`src/rtl/bin_pixel_packer.sv`:
```
// Binarises RGB pixels, packs PACK_W pixels per word into a FWFT output FIFO and counts foreground bits per frame.
// Optional `BIN_HYST_EN adds a HYST parameter and hysteresis on the threshold compare.
module bin_pixel_packer #(
    parameter int unsigned DATA_W     = 12,
    parameter int unsigned PACK_W     = 16,
    parameter int unsigned IMG_W      = 640,
    parameter int unsigned IMG_H      = 480,
    parameter int unsigned FIFO_DEPTH = 8
`ifdef BIN_HYST_EN
    ,
    parameter logic [DATA_W-1:0] HYST = DATA_W'(16)
`endif
) (
    input  logic              iCLK,
    input  logic              iRST,
    input  logic              iSOF,
    input  logic              iDVAL,
    input  logic [DATA_W-1:0] iRed,
    input  logic [DATA_W-1:0] iGreen,
    input  logic [DATA_W-1:0] iBlue,
    input  logic [DATA_W-1:0] iThreshold,
    input  logic [1:0]        iMode,
    input  logic              iInvert,
    input  logic              iClear,
    input  logic              iREADY,
    output logic [PACK_W-1:0] oDATA,
    output logic              oDVAL,
    output logic              oEOF,
    output logic [31:0]       oONES,
    output logic              oOVERFLOW,
    output logic [15:0]       oX,
    output logic [15:0]       oY
);

    localparam int unsigned PW = $clog2(PACK_W);
    localparam int unsigned AW = $clog2(FIFO_DEPTH);

    logic [DATA_W+1:0] luma_sum;
    logic [DATA_W-1:0] sel_int;
    logic              s1_val;
    logic [DATA_W-1:0] s1_int;
    logic [DATA_W-1:0] s1_thr;
    logic              s1_inv;

    logic [15:0]       x_q, y_q;
    logic [PW-1:0]     pos_q;
    logic [PACK_W-1:0] pack_q;
    logic [31:0]       ones_cnt, ones_q;
    logic              eof_q;
    logic              push_q;
    logic [PACK_W-1:0] word_q;

    logic [DATA_W-1:0] eff_thr;
    logic              raw_bit, pix_bit;
    logic              last_x, last_y, last_pos;
    logic [PACK_W-1:0] word_next;

    logic [PACK_W-1:0] mem [FIFO_DEPTH];
    logic [AW-1:0]     wr_ptr, rd_ptr;
    logic [AW:0]       count;
    logic              full, do_push, do_pop, ovf_q;

    // Stage 1: intensity select
    always_comb begin
        luma_sum = {2'b00, iRed} + {1'b0, iGreen, 1'b0} + {2'b00, iBlue};
        unique case (iMode)
            2'd0:    sel_int = iGreen;
            2'd1:    sel_int = iRed;
            2'd2:    sel_int = iBlue;
            default: sel_int = DATA_W'(luma_sum >> 2);
        endcase
    end

    always_ff @(posedge iCLK) begin
        if (iRST) s1_val <= 1'b0;
        else      s1_val <= iDVAL;
    end

    always_ff @(posedge iCLK) begin
        if (iDVAL) begin
            s1_int <= sel_int;
            s1_thr <= iThreshold;
            s1_inv <= iInvert;
        end
    end

    // Stage 2: compare
`ifdef BIN_HYST_EN
    logic              prev_raw;
    logic [DATA_W:0]   thr_hi_sum;
    logic [DATA_W-1:0] thr_hi, thr_lo;

    always_comb begin
        thr_hi_sum = {1'b0, s1_thr} + {1'b0, HYST};
        thr_hi     = thr_hi_sum[DATA_W] ? '1 : thr_hi_sum[DATA_W-1:0];
        thr_lo     = (s1_thr < HYST) ? '0 : s1_thr - HYST;
        eff_thr    = prev_raw ? thr_lo : thr_hi;
    end

    always_ff @(posedge iCLK) begin
        if (iRST || iSOF)              prev_raw <= 1'b0;
        else if (s1_val && last_x)     prev_raw <= 1'b0;
        else if (s1_val)               prev_raw <= raw_bit;
    end
`else
    always_comb eff_thr = s1_thr;
`endif

    always_comb begin
        raw_bit   = (s1_int > eff_thr);
        pix_bit   = raw_bit ^ s1_inv;
        last_x    = (x_q == 16'(IMG_W - 1));
        last_y    = (y_q == 16'(IMG_H - 1));
        last_pos  = (pos_q == PW'(PACK_W - 1));
        word_next = pack_q | (PACK_W'(pix_bit) << pos_q);
    end

    // Stage 2: pack, position and ones counting; completed words go through word_q into the FIFO
    always_ff @(posedge iCLK) begin
        if (iRST) begin
            x_q      <= '0;
            y_q      <= '0;
            pos_q    <= '0;
            pack_q   <= '0;
            ones_cnt <= '0;
            ones_q   <= '0;
            eof_q    <= 1'b0;
            push_q   <= 1'b0;
            word_q   <= '0;
        end else begin
            eof_q  <= 1'b0;
            push_q <= 1'b0;
            if (iSOF) begin
                x_q      <= '0;
                y_q      <= '0;
                pos_q    <= '0;
                pack_q   <= '0;
                ones_cnt <= '0;
            end else if (s1_val) begin
                ones_cnt <= ones_cnt + 32'(pix_bit);
                if (last_pos || last_x) begin
                    push_q <= 1'b1;
                    word_q <= word_next;
                    pack_q <= '0;
                    pos_q  <= '0;
                end else begin
                    pack_q <= word_next;
                    pos_q  <= pos_q + 1'b1;
                end
                if (last_x) begin
                    x_q <= '0;
                    if (last_y) begin
                        y_q      <= '0;
                        eof_q    <= 1'b1;
                        ones_q   <= ones_cnt + 32'(pix_bit);
                        ones_cnt <= '0;
                    end else begin
                        y_q <= y_q + 1'b1;
                    end
                end else begin
                    x_q <= x_q + 1'b1;
                end
            end
        end
    end

    // Output FIFO, first-word-fall-through
    always_comb begin
        full    = (count == (AW + 1)'(FIFO_DEPTH));
        do_pop  = (count != '0) && iREADY;
        do_push = push_q && (!full || do_pop);
    end

    always_ff @(posedge iCLK) begin
        if (do_push) mem[wr_ptr] <= word_q;
    end

    always_ff @(posedge iCLK) begin
        if (iRST) begin
            wr_ptr <= '0;
            rd_ptr <= '0;
            count  <= '0;
            ovf_q  <= 1'b0;
        end else begin
            if (do_push) wr_ptr <= wr_ptr + 1'b1;
            if (do_pop)  rd_ptr <= rd_ptr + 1'b1;
            unique case ({do_push, do_pop})
                2'b10:   count <= count + 1'b1;
                2'b01:   count <= count - 1'b1;
                default: count <= count;
            endcase
            if (push_q && full && !do_pop) ovf_q <= 1'b1;
            else if (iClear)               ovf_q <= 1'b0;
        end
    end

    always_comb begin
        oDVAL     = (count != '0);
        oDATA     = oDVAL ? mem[rd_ptr] : '0;
        oEOF      = eof_q;
        oONES     = ones_q;
        oOVERFLOW = ovf_q;
        oX        = x_q;
        oY        = y_q;
    end

endmodule

```
`config.mk`:
```
export PLATFORM = asap7
export DESIGN_NAME = bin_pixel_packer
export DESIGN_NICKNAME = d
export VERILOG_FILES = /design/src/rtl/bin_pixel_packer.sv
export SDC_FILE = /design/constraint.sdc
export NUM_CORES = 1
export LEC_CHECK = 0
export BUFFER_PORTS_ARGS = -buffer_cell BUFx2_ASAP7_75t_R
export CORE_MARGIN = 1
export CORE_UTILIZATION = 41
export CORNER = TC
export DETAILED_ROUTE_END_ITERATION = 16
export PLACE_DENSITY = 0.61
export SYNTH_ARGS = -nofsm -noshare
export SYNTH_HDL_FRONTEND = slang
export SYNTH_SLANG_ARGS = --single-unit
```
`constraint.sdc`:
```
# times in ps, capacitances in fF
create_clock -name iCLK -period 1690 [get_ports iCLK]
set_input_delay 338 -clock iCLK [delete_from_list [all_inputs] [get_ports iCLK]]
set_output_delay 338 -clock iCLK [all_outputs]
set_load 10 [all_outputs]
```
# [Word-level counts from Yosys, hierarchy flattened]
# Memories as Yosys holds them, arrays and structs flattened. A register that Yosys moved wholly into a read port is not among the register bits.
# Index checks and enable logic that the tools add are counted.
[word_totals] input_bits=57 wordCells=78 mem_bits_rw=128 n_memories=1 latch_bits=0 rom_bits=0 regBits=171
[op_classes] n_eq_ne=8 n_addsub=10 multipliers=0 bitwise=5 n_shift=1 div_mod_pow=0 reduce_logical=18 mux=17 order_cmp=1
[mem_list] memory="mem" depth=8 width=16 read_ports=1 rd_clocked_by_memory_dff=1 write_ports=1 line_no="58" rtl="logic [PACK_W-1:0] mem [FIFO_DEPTH];"
[op_table] cell="two-way mux 16 bit" n=4
[op_table] cell="two-way mux 32 bit" n=2
[op_table] cell="one-hot mux 12 bit (3 select lines)" n=1
[op_table] cell="adder 16 x 1 -> 16 bit (second input constant)" n=2
[op_table] cell="adder 32 x 1 -> 32 bit" n=1
[op_table] cell="equality test 16 x 10 -> 1 bit (second input constant)" n=1
[op_table] cell="equality test 16 x 9 -> 1 bit (second input constant)" n=1
[op_table] cell="OR 16 bit" n=1
[op_table] cell="left shift 1 x 4 -> 16 bit" n=1
[op_table] cell="adder 12 x 13 -> 14 bit" n=1
[op_table] cell="adder 14 x 12 -> 14 bit" n=1
[op_table] cell="greater-than comparator 12 bit" n=1
[op_table] cell="adder 4 x 1 -> 4 bit (second input constant)" n=2
[op_table] cell="equality test 4 bit (second input constant)" n=2
[op_table] cell="one-hot mux 4 bit (2 select lines)" n=1
[op_table] cell="adder 3 x 1 -> 3 bit (second input constant)" n=2
[op_table] cell="two-way mux 1 bit" n=6
[op_table] cell="two-way mux 3 bit" n=2
[op_table] cell="equality test 2 x 1 -> 1 bit (second input constant)" n=2
[op_table] cell="equality test 2 bit (second input constant)" n=2
[op_table] cell="logical AND 1 bit" n=4
[op_table] cell="two-way mux 4 bit" n=1
[op_table] cell="AND reduction 4 bit" n=1
[op_table] cell="nonzero test 2 bit" n=2
[op_table] cell="12 further kinds" n=16

# [Longest topological paths before layout]
# Gate-level depths: netlist of the first run.
[logic_depth] word_depth=6 depth_mapped=16 mapped_depth_nobuf=16

# [Worst setup path before layout of the first run]
# OpenSTA, ideal clock, no wires.
[synth_path] path_type="input-to-reg" from="input iGreen[2]" to="register s1_int[11]" t_arrival_ps=803.2 cell_stages=16 required_time_ps=1669.1 path_buffers=0 setup_slack_ps=865.9 path_cell_list="INVx1 > FAx1 > AO22x1 > OAI22x1 > FAx1 > INVx1 > MAJx2 > MAJx2 > MAJx2 > MAJx2 > MAJx2 > MAJx2 > MAJx2 > MAJx2 > OA211x2 > AOI21x1"
[synth_between] elab_chain_cells=3
[synth_lines] item="from (decl)" line_no="19" rtl="input logic [DATA_W-1:0] iGreen,"
[synth_lines] item="adder 12 x 13 -> 14 bit" line_no="65" rtl="luma_sum = {2'b00, iRed} + {1'b0, iGreen, 1'b0} + {2'b00, iBlue};"
[synth_lines] item="adder 14 x 12 -> 14 bit" line_no="65"
[synth_lines] item="one-hot mux 12 bit (3 select lines)" line_no="66" rtl="unique case (iMode)"
[synth_lines] item="to (signal assigned)" line_no="81" rtl="s1_int <= sel_int;"
[synth_lines] item="to (decl)" line_no="41" rtl="logic [DATA_W-1:0] s1_int;"
# No other way between the ends.
# A chain may end at the register's enable or synchronous reset.

==> flow_summary.toml, run 1 <==
[timing]
skew_ps = 12.0
rsz0062_at_grt = "false"
slew_violations = 0
setup_viol = 0
fin_crit_sh_pct = 48.6
worst_pin_slew_ps = 320
whs_ps = 52.6
fin_setup_tns_ps = 0
layout_setup_ws_ps = 869
fin_crit_ps = 821
timing.fmax_mhz = 1220
slew-limit-headroom_pct = 0.147
hold_viol = 0

[grt]
grt_overflow = 0
grt_pass1_vias = 14400
grt_max_degree = 129
grt_use_total_pct = 8.99
grt_pass1_wl_microns = 7640

[logic_synthesis]
synth_comb_area_leader = "simple AND/OR/NAND/NOR gates"
synth_common_cells = "302 x DFFHQNx1, 233 x INVx1, 158 x AND3x1, 154 x NAND2x1, 126 x BUFx2"
syn_avg_cell_area_sq_um = 0.125
yosys_warnings = 1
async_reset_ff_share_pct = 0
synth_area_leader_cell = "DFFHQNx1"
postSynthCellCount = 1814
synth_nets = 1886
yosys-top-cells-area = "DFFHQNx1 39%, AND3x1 6.1%, NAND2x1 5.9%, OA211x2 5.2%, AOI21x1 5.0%"
synth_xor_area_share_pct = 3.75
synth_top_area_share_pct = 38.8
syn_area_sq_um = 227
ys_seq_area_share_pct = 38.8
synth_compound_area_share_pct = 22.9
synth_most_common_cell = "DFFHQNx1"
synthFlopType = "DFFHQNx1"
synth_simple_gate_area_share_pct = 24.0
ys_seq_elements = 302
synth_fa_ha_area_share_pct = 2.04
ys_types = 36

[setup_path]
critPathCaptureType = "output pin"
required_ps = 1352
start_kind = "flop"
path_max_fanout = 33
critPathKind = "reg2out"
crit_arrival_ps = 483

[die]
die_area_sq_um = 652
io_pins = 140
die_y_microns = 25.5
initial_core_util_pct = 41.6
core_area_sq_um = 545
die_x_microns = 25.5
fp-row-count = 86

[route]
drc = 0
ant_nets = 0
drt_pre_antenna_iters = 6
routedWlPerCell_microns = 2.41
top_layer_used = "M5"
viasPerCell = 7.73
wl_m4_microns = 450
wl_m2_microns = 2150
vias = 15800
routed_wl_microns = 4910
m3_length_microns = 2230
drt_iter0_drc = 406

[layout]
syn_to_final_growth_pct = 6.56
fin_util_pct = 44.4
fin_cells = 2042
final.fill_count = 2712
diodes = 0
final_nets = 1930
layout-drive-gt1-share_pct = 29.5

[placed_design]
post-place-ws_ps = 825
dp.cells = 2010
gp_congestion = 0.564
dp_hpwl_microns = 3330
port_buffers = 139

[clock_network]
cts-resized-gates = 0
clock_sinks = 302
postCtsHoldBufs = 0
insertion_delay_ps = 91
path_clk_slew_ps = 17
cts_buffers = 18
cts_setup_buffers = 0
cts_htree_levels = 1
clock_path_buffers = 3
cts_root_buf = "BUFx8"
cts_tree = "done"

[pwr]
peakVddDrop_v = 0.00133
p_per_area_mw_per_mm2 = 2410
leakagePower_nw = 234

[job]
max-cap-violations = 0

[worst_hold_path]
hp-class = "reg2reg"

[status]
status = "finished, final reports clean"
## final timing paths
check                                start  depth (start not counted)    endpoint  slack, ps
worst max-delay path                  flop                          6    oDATA[6]        869
worst min-delay path            mem[1][12]                          1  mem[1][12]         53
worst max register to register       oX[4]                         10      oY[15]       1184
worst min register to register  mem[1][12]                          1  mem[1][12]         53
## power by group
part           internal [mW]  leakage, nW  switching (mW)
registers              0.219         65.8         0.00465
logic                 0.0685          156           0.118
clock network         0.0953         12.1          0.0764
total                  0.383          234           0.199
## flip-flops by register name, summed over array words and instances (netlist names), 3 cells and up, named ones only
name / cells
s1_int: 12
oY: 16
pack_q: 16
wr_ptr: 3
count: 4
pos_q: 4
ones_cnt: 32
word_q: 16
oONES: 32
rd_ptr: 3
mem: 128
eff_thr: 12
oX: 16
## per-stage QoR
step	area, sq um	power, mW
final	242	0.583
after global routing	242	0.598
after CTS	242	0.587
after detailed placement	234	0.420
after global placement	234	0.419
after floorplan	227	0.389
## cells in the final DEF (no fill, tap or decap), drive strengths merged, types with 11 or more instances in the layout
cell type  synthesis  final
XOR2              15     15
OA211            102    102
XNOR2             38     38
OAI21             38     38
AO21              93     93
NAND2            154    154
AOI21             98     98
OR4               19     19
OR2               30     30
MAJ               12     12
AO32              24     24
AND3             158    158
BUF              126    179
OR3               86     86
OR5               11     11
NOR2              30     30
AND2              95     95
FA                15     15
DFFHQN           302    302
INV              233    236
AND4              17     17
OA21              72     72
## critical path, cell delays in order (launching register included)
cell and delay (ps):
DFFHQNx1 50, BUFx3 48, INVx1 106, OA211x2 83
OR3x1 31, AND3x1 25, BUFx2 40
## logic make-up (layout without fill, tap and decap cells)
| family | count (synthesis) | in the layout |
|---|---|---|
| AO/OA/AOI/OAI | 465 | 465 |
| flip-flops | 302 | 302 |
| XOR/XNOR | 53 | 53 |
| buffers and inverters | 359 | 415 |
| AND/OR/NAND/NOR | 608 | 608 |
| adder cells (fa/ha/maj) | 27 | 27 |
## final cells by class
type                            instances  area [sq um]  area share, %
Clock buffer                           29          7.63           3.15
Clock inverter                          3         0.262          0.108
Inverter                              233          10.2           4.21
Multi-Input combinational cell       1153           120           49.5
Sequential cell                       302          88.1           36.4
Tap cell                              172          5.02           2.07
Timing Repair Buffer                  150          11.2           4.61
## layer usage
| layer | GRT usage, % | vias up |
|---|---|---|
| M1 | - | 6194 |
| M2 | 23.1 | 8761 |
| M3 | 17.0 | 755 |
| M4 | 2.48 | 78 |
| M5 | 1.28 | 0 |
| M6 | 0 | 0 |
| M7 | 0 | - |
(Power assumes the default switching activity.)
==> run 2, diff against run 1 <==
==> constraint.sdc (replaced) <==
# times in ps, capacitances in fF
create_clock -name iCLK -period 765 [get_ports iCLK]
set_input_delay 153 -clock iCLK [delete_from_list [all_inputs] [get_ports iCLK]]
set_output_delay 153 -clock iCLK [all_outputs]
set_load 10 [all_outputs]
==> run 2 against run 1 <==
Against the previous run: critical endpoint is now oDATA[13]; worst setup slack worse by 720 ps; clock skew is 1.9 ps lower; largest power group unchanged; first-iteration DRC count is 11% lower; sequential power is 130% higher; critical path type unchanged; global-route usage is 0.083 points lower; via count is 0.47% lower; core utilization is 0.16 points higher; flip-flop and latch count stayed put; wire length is 0.77% lower; non-clock buffer count is 7 higher; sequential share of layout area is 0.13 points lower; worst hold slack worse by 0.25 ps.
==> flow_summary.toml, run 2 (synthesis gave the netlist of run 1 again) <==
[status]
status = "finished, final reports clean"

[timing]
whs_ps = 52.4
slew-limit-headroom_pct = 25.5
hold_viol = 0
timing.fmax_mhz = 1620
layout_setup_ws_ps = 146
skew_ps = 10.2
fin_crit_ps = 619
rsz0062_at_grt = "false"
worst_pin_slew_ps = 239
slew_violations = 0
fin_setup_tns_ps = 0
fin_crit_sh_pct = 80.9
setup_viol = 0

[pwr]
seq_power_share_pct = 39.6
p_switching_mw = 0.448
power.internal_mw = 0.837
leakagePower_nw = 235
peakVddDrop_v = 0.00373
p_clk_share_pct = 29.1
switching_share_pct = 34.9
total_power_mw = 1.29
p_per_area_mw_per_mm2 = 5290
pwr-share-comb_pct = 31.3

[placed_design]
gp_congestion = 0.567
dp_hpwl_microns = 3430
placed_area_sq_um = 235
post-place-ws_ps = 81.7
dp.cells = 2017
port_buffers = 139

[setup_path]
critPathKind = "reg2out"
path_max_fanout = 57
start_kind = "flop"
required_ps = 612
cpMaxStageDelayCell = "DFFHQNx3"
cpPeakStageDelay_ps = 134
path_cells = "BUFx6f > NAND2x1 > OA211x2 > OR3x1 > AND3x1 > BUFx2"
critPathCaptureType = "output pin"
crit_arrival_ps = 466

[route]
drc = 0
viasPerCell = 7.66
routed_wl_microns = 4870
routedWlPerCell_microns = 2.38
vias = 15700
drt_pre_antenna_iters = 4
ant_nets = 0
drt_iter0_drc = 363

[grt]
grt_max_degree = 58
grt_overflow = 0
grt_pass1_vias = 14300
grt_use_total_pct = 8.91
grt_pass1_wl_microns = 7590

[die]
core_area_sq_um = 545
io_pins = 140
fp-row-count = 86
die_area_sq_um = 652
die_y_microns = 25.5
initial_core_util_pct = 41.6
die_x_microns = 25.5

[layout]
fin_cells = 2051
syn_to_final_growth_pct = 6.95
final_nets = 1938
finalInstanceArea_sq_um = 243
top_register = "mem"
largest_reg_flops = 128
diodes = 0
final_common_cell = "DFFHQNx1"
layout-drive-gt1-share_pct = 29.8
layout_common_cells = "301 x DFFHQNx1, 233 x INVx1, 158 x AND3x1"
fin_util_pct = 44.5

[clock_network]
cts-resized-gates = 0
cts_setup_buffers = 0
path_clk_slew_ps = 17
clock_path_buffers = 3
clock_sinks = 302
postCtsHoldBufs = 0
cts_root_buf = "BUFx8"
cts_htree_levels = 1
cts_buffers = 19
cts_tree = "done"
insertion_delay_ps = 91

[worst_hold_path]
hp-class = "reg2reg"

[job]
max-cap-violations = 0
[run 2: cell count changes in the layout (fill, tap and decap cells not counted), moves of 2 or more]
cell,delta
BUFx3,+5
BUFx2,+2
BUFx6f,+2
BUFx10,-3
[run 2: worst paths after layout]
path | startpoint | end | slack (ps) | depth (start not counted)
max | flop | oDATA[13] | 146 | 6
min | mem[7][9] | mem[7][9] | 52 | 1
max reg2reg | oX[4] | oY[15] | 260 | 10
min reg2reg | mem[7][9] | mem[7][9] | 52 | 1
[run 2: worst max-delay path: cells and delay by family, from the launching register on]
| kind | cells | cell delay (ps) |
|---|---|---|
| buffers and inverters | 2 | 101 |
| AO/OA/AOI/OAI | 1 | 38 |
| AND/OR/NAND/NOR | 3 | 67 |
| flip-flops | 1 | 134 |
[run 2: power groups by stage]
stage / Combinational (mW) / Clock, mW / Sequential [mW]
4_1_cts: 0.405 / 0.378 / 0.510
2_1_floorplan: 0.350 / 0 / 0.509
3_3_place_gp: 0.403 / 0 / 0.524
3_5_place_dp: 0.405 / 0 / 0.525
5_1_grt: 0.417 / 0.390 / 0.509
6_report: 0.402 / 0.374 / 0.509
[run 2: routing by layer]
layer	track usage (%)	wire length (microns)
M2	22.6	2100
M3	17.5	2270
M4	2.00	424
M5	1.24	79
M6	0	0
M7	0	0
[run 2: cell type report]
type | count | area, sq um
Fill cell | 2718 | 303
Multi-Input combinational cell | 1153 | 120
Sequential cell | 302 | 88.1
Timing Repair Buffer | 157 | 11.9
Inverter | 233 | 10.2
Clock buffer | 28 | 7.16
Tap cell | 172 | 5.02
Clock inverter | 6 | 0.875
==> run 3, diff against run 2 <==
--- a/config.mk
+++ b/config.mk
@@ -10,7 +10,7 @@
 export CORE_UTILIZATION = 41
 export CORNER = TC
 export DETAILED_ROUTE_END_ITERATION = 16
-export PLACE_DENSITY = 0.61
+export PLACE_DENSITY = 0.63
 export SYNTH_ARGS = -nofsm -noshare
 export SYNTH_HDL_FRONTEND = slang
 export SYNTH_SLANG_ARGS = --single-unit
==> constraint.sdc (replaced) <==
# times in ps, capacitances in fF
create_clock -name iCLK -period 500 [get_ports iCLK]
set_input_delay 100 -clock iCLK [delete_from_list [all_inputs] [get_ports iCLK]]
set_output_delay 100 -clock iCLK [all_outputs]
set_load 10 [all_outputs]
==> run 3 against run 2 <==
Against the previous run: wire length is 1.9% higher; worst setup slack worse by 170 ps; cell count is 2.3% higher; highest routed layer unchanged; the flow now finishes with violations (setup timing); non-clock buffer count is 51 higher; via count is 2.2% higher.
==> flow_summary.toml, run 3 (synthesis gave the netlist of run 1 again) <==
[worst_hold_path]
hold_depth = 2
worstHoldEndpoint = "eff_thr[10]"
hp-start = "iThreshold[10]"
hp-class = "in2reg"

[clock_network]
clock_sinks = 302
cts_buffers = 18
clock_path_buffers = 3
path_clk_slew_ps = 17
cts_htree_levels = 1
insertion_delay_ps = 89
cts_tree = "done"
cts_root_buf = "BUFx8"
postCtsHoldBufs = 0

[route]
wl_m2_microns = 2110
routedWlPerCell_microns = 2.37
routed_wl_microns = 4970
vias = 16100
viasPerCell = 7.65
drt_pre_antenna_iters = 4
ant_nets = 0
drc = 0
m3_length_microns = 2290
wl_m4_microns = 489
drt_iter0_drc = 303
top_layer_used = "M5"

[timing]
whs_ps = 31.3
fin_crit_ps = 520
rsz0062_at_grt = "true"
hold_viol = 0
fin_setup_tns_ps = -22.8
timing.fmax_mhz = 1920
skew_ps = 8.70
worst_pin_slew_ps = 220
setup_viol = 2
slew-limit-headroom_pct = 31.1
fin_crit_sh_pct = 104
slew_violations = 0
layout_setup_ws_ps = -19.7

[pwr]
seq_power_share_pct = 38.2
leakagePower_nw = 244
pwr-share-comb_pct = 34.0
p_switching_mw = 0.688
switching_share_pct = 34.6
power.internal_mw = 1.30
peakVddDrop_v = 0.00339
p_per_area_mw_per_mm2 = 8020
p_clk_share_pct = 27.8

[placed_design]
post-place-ws_ps = -109
port_buffers = 139
dp_hpwl_microns = 3480
gp_congestion = 0.570

[die]
die_x_microns = 25.5
die_y_microns = 25.5
io_pins = 140
initial_core_util_pct = 41.6
die_area_sq_um = 652
core_area_sq_um = 545
fp-row-count = 86

[setup_path]
cpMaxStageDelayCell = "FAx1"
reg2regPathDepth = 10
cpPeakStageDelay_ps = 50
critPathCaptureType = "flop"
r2r_end = "oY[15]"
critPathBufInv = 3
critPathTopFamily = "adder cells"
required_ps = 568
crit_arrival_ps = 588
path_cells = "BUFx12f > FAx1 > BUFx3 > NAND2x1 > AND4x1 > OAI22x1 > FAx1 > INVx1 > MAJx2 > MAJx2 > MAJx2 > MAJx2 > MAJx2 > MAJx2 > MAJx2 > MAJx2 > OA211x2 > AOI21x1"
path_max_fanout = 2
regToRegStartpoint = "oX[6]"
start_kind = "input port"
worst_path_most_repeated_cell = "MAJx2"
critPathKind = "in2reg"
rrSetupSlack_ps = 23

[grt]
grt_pass1_vias = 14700
grt_max_degree = 61
grt_overflow = 0
grt_pass1_wl_microns = 7660
grt_use_total_pct = 9.01

[layout]
layout-drive-gt1-share_pct = 31.8
top_register = "mem"
final_nets = 1988
final_common_cell = "DFFHQNx1"
largest_reg_flops = 128
layout_common_cells = "301 x DFFHQNx1, 229 x INVx1, 158 x AND3x1"
syn_to_final_growth_pct = 9.01
diodes = 0

[status]
violations = "setup timing"
status = "finished with violations"

[job]
max-cap-violations = 0
run 3: cell count changes in the layout (fill, tap and decap cells not counted), sizes merged:
| cell | previous run | this run |
|---|---|---|
| INV | 238 | 237 |
| BUF | 185 | 235 |
| CKINVDC | 1 | 0 |
run 3: worst max-delay path by stage:
stage / end / slack, ps / depth (start not counted) / from
after global routing: s1_int[11] / -26 / 18 / iBlue[2]
after floorplan: s1_int[11] / -77 / 16 / iGreen[1]
after global placement: s1_int[11] / -107 / 17 / iRed[2]
after detailed placement: s1_int[11] / -109 / 17 / iRed[2]
final: s1_int[11] / -20 / 18 / iBlue[2]
after CTS: s1_int[11] / -7 / 18 / iGreen[1]
run 3: repair_timing:
action / in CTS / in global routing
setup endpoints to repair: 16 / 5
setup buffers: 4 / 10
hold endpoints to repair: 0 / 0
pin swaps: 8 / 6
resized for setup: 12 / 1
run 3: metrics by stage:
step / util (%) / area (sq um) / std cells / total power, mW
after global routing: 45.4 / 248 / 2099 / 2.03
after floorplan: - / 227 / 1814 / 1.31
after detailed placement: 43.7 / 238 / 2054 / 1.44
after global placement: 43.7 / 238 / 2054 / 1.44
after CTS: 45.2 / 247 / 2089 / 1.98
final: 45.4 / 248 / 2099 / 1.99
run 3: layer usage:
layer	track usage (%)	vias to the layer above
M7	0	-
M6	0	0
M5	1.16	0
M4	2.44	89
M3	17.5	806
M2	22.7	8857
M1	-	6311
run 3: worst reg2reg max path, delay by kind of cell (launching register included):
kind	cells	stage delay (ps)
simple gates	9	383
xor+xnor	1	16
flops	1	63
run 3: power groups by stage:
stage	Clock [mW]	Sequential, mW	Combinational [mW]
2_1_floorplan	0	0.779	0.535
3_3_place_gp	0	0.795	0.643
3_5_place_dp	0	0.796	0.645
4_1_cts	0.557	0.769	0.656
5_1_grt	0.576	0.758	0.699
6_report	0.552	0.758	0.675
run 3: cell type report:
| class | count | area, sq um |
|---|---|---|
| Timing Repair Buffer | 208 | 17.2 |
| Fill cell | 2742 | 298 |
| Multi-Input combinational cell | 1153 | 120 |
| Clock buffer | 27 | 6.91 |
| Inverter | 233 | 10.3 |
| Clock inverter | 4 | 0.408 |
| Sequential cell | 302 | 88.1 |
| Tap cell | 172 | 5.02 |
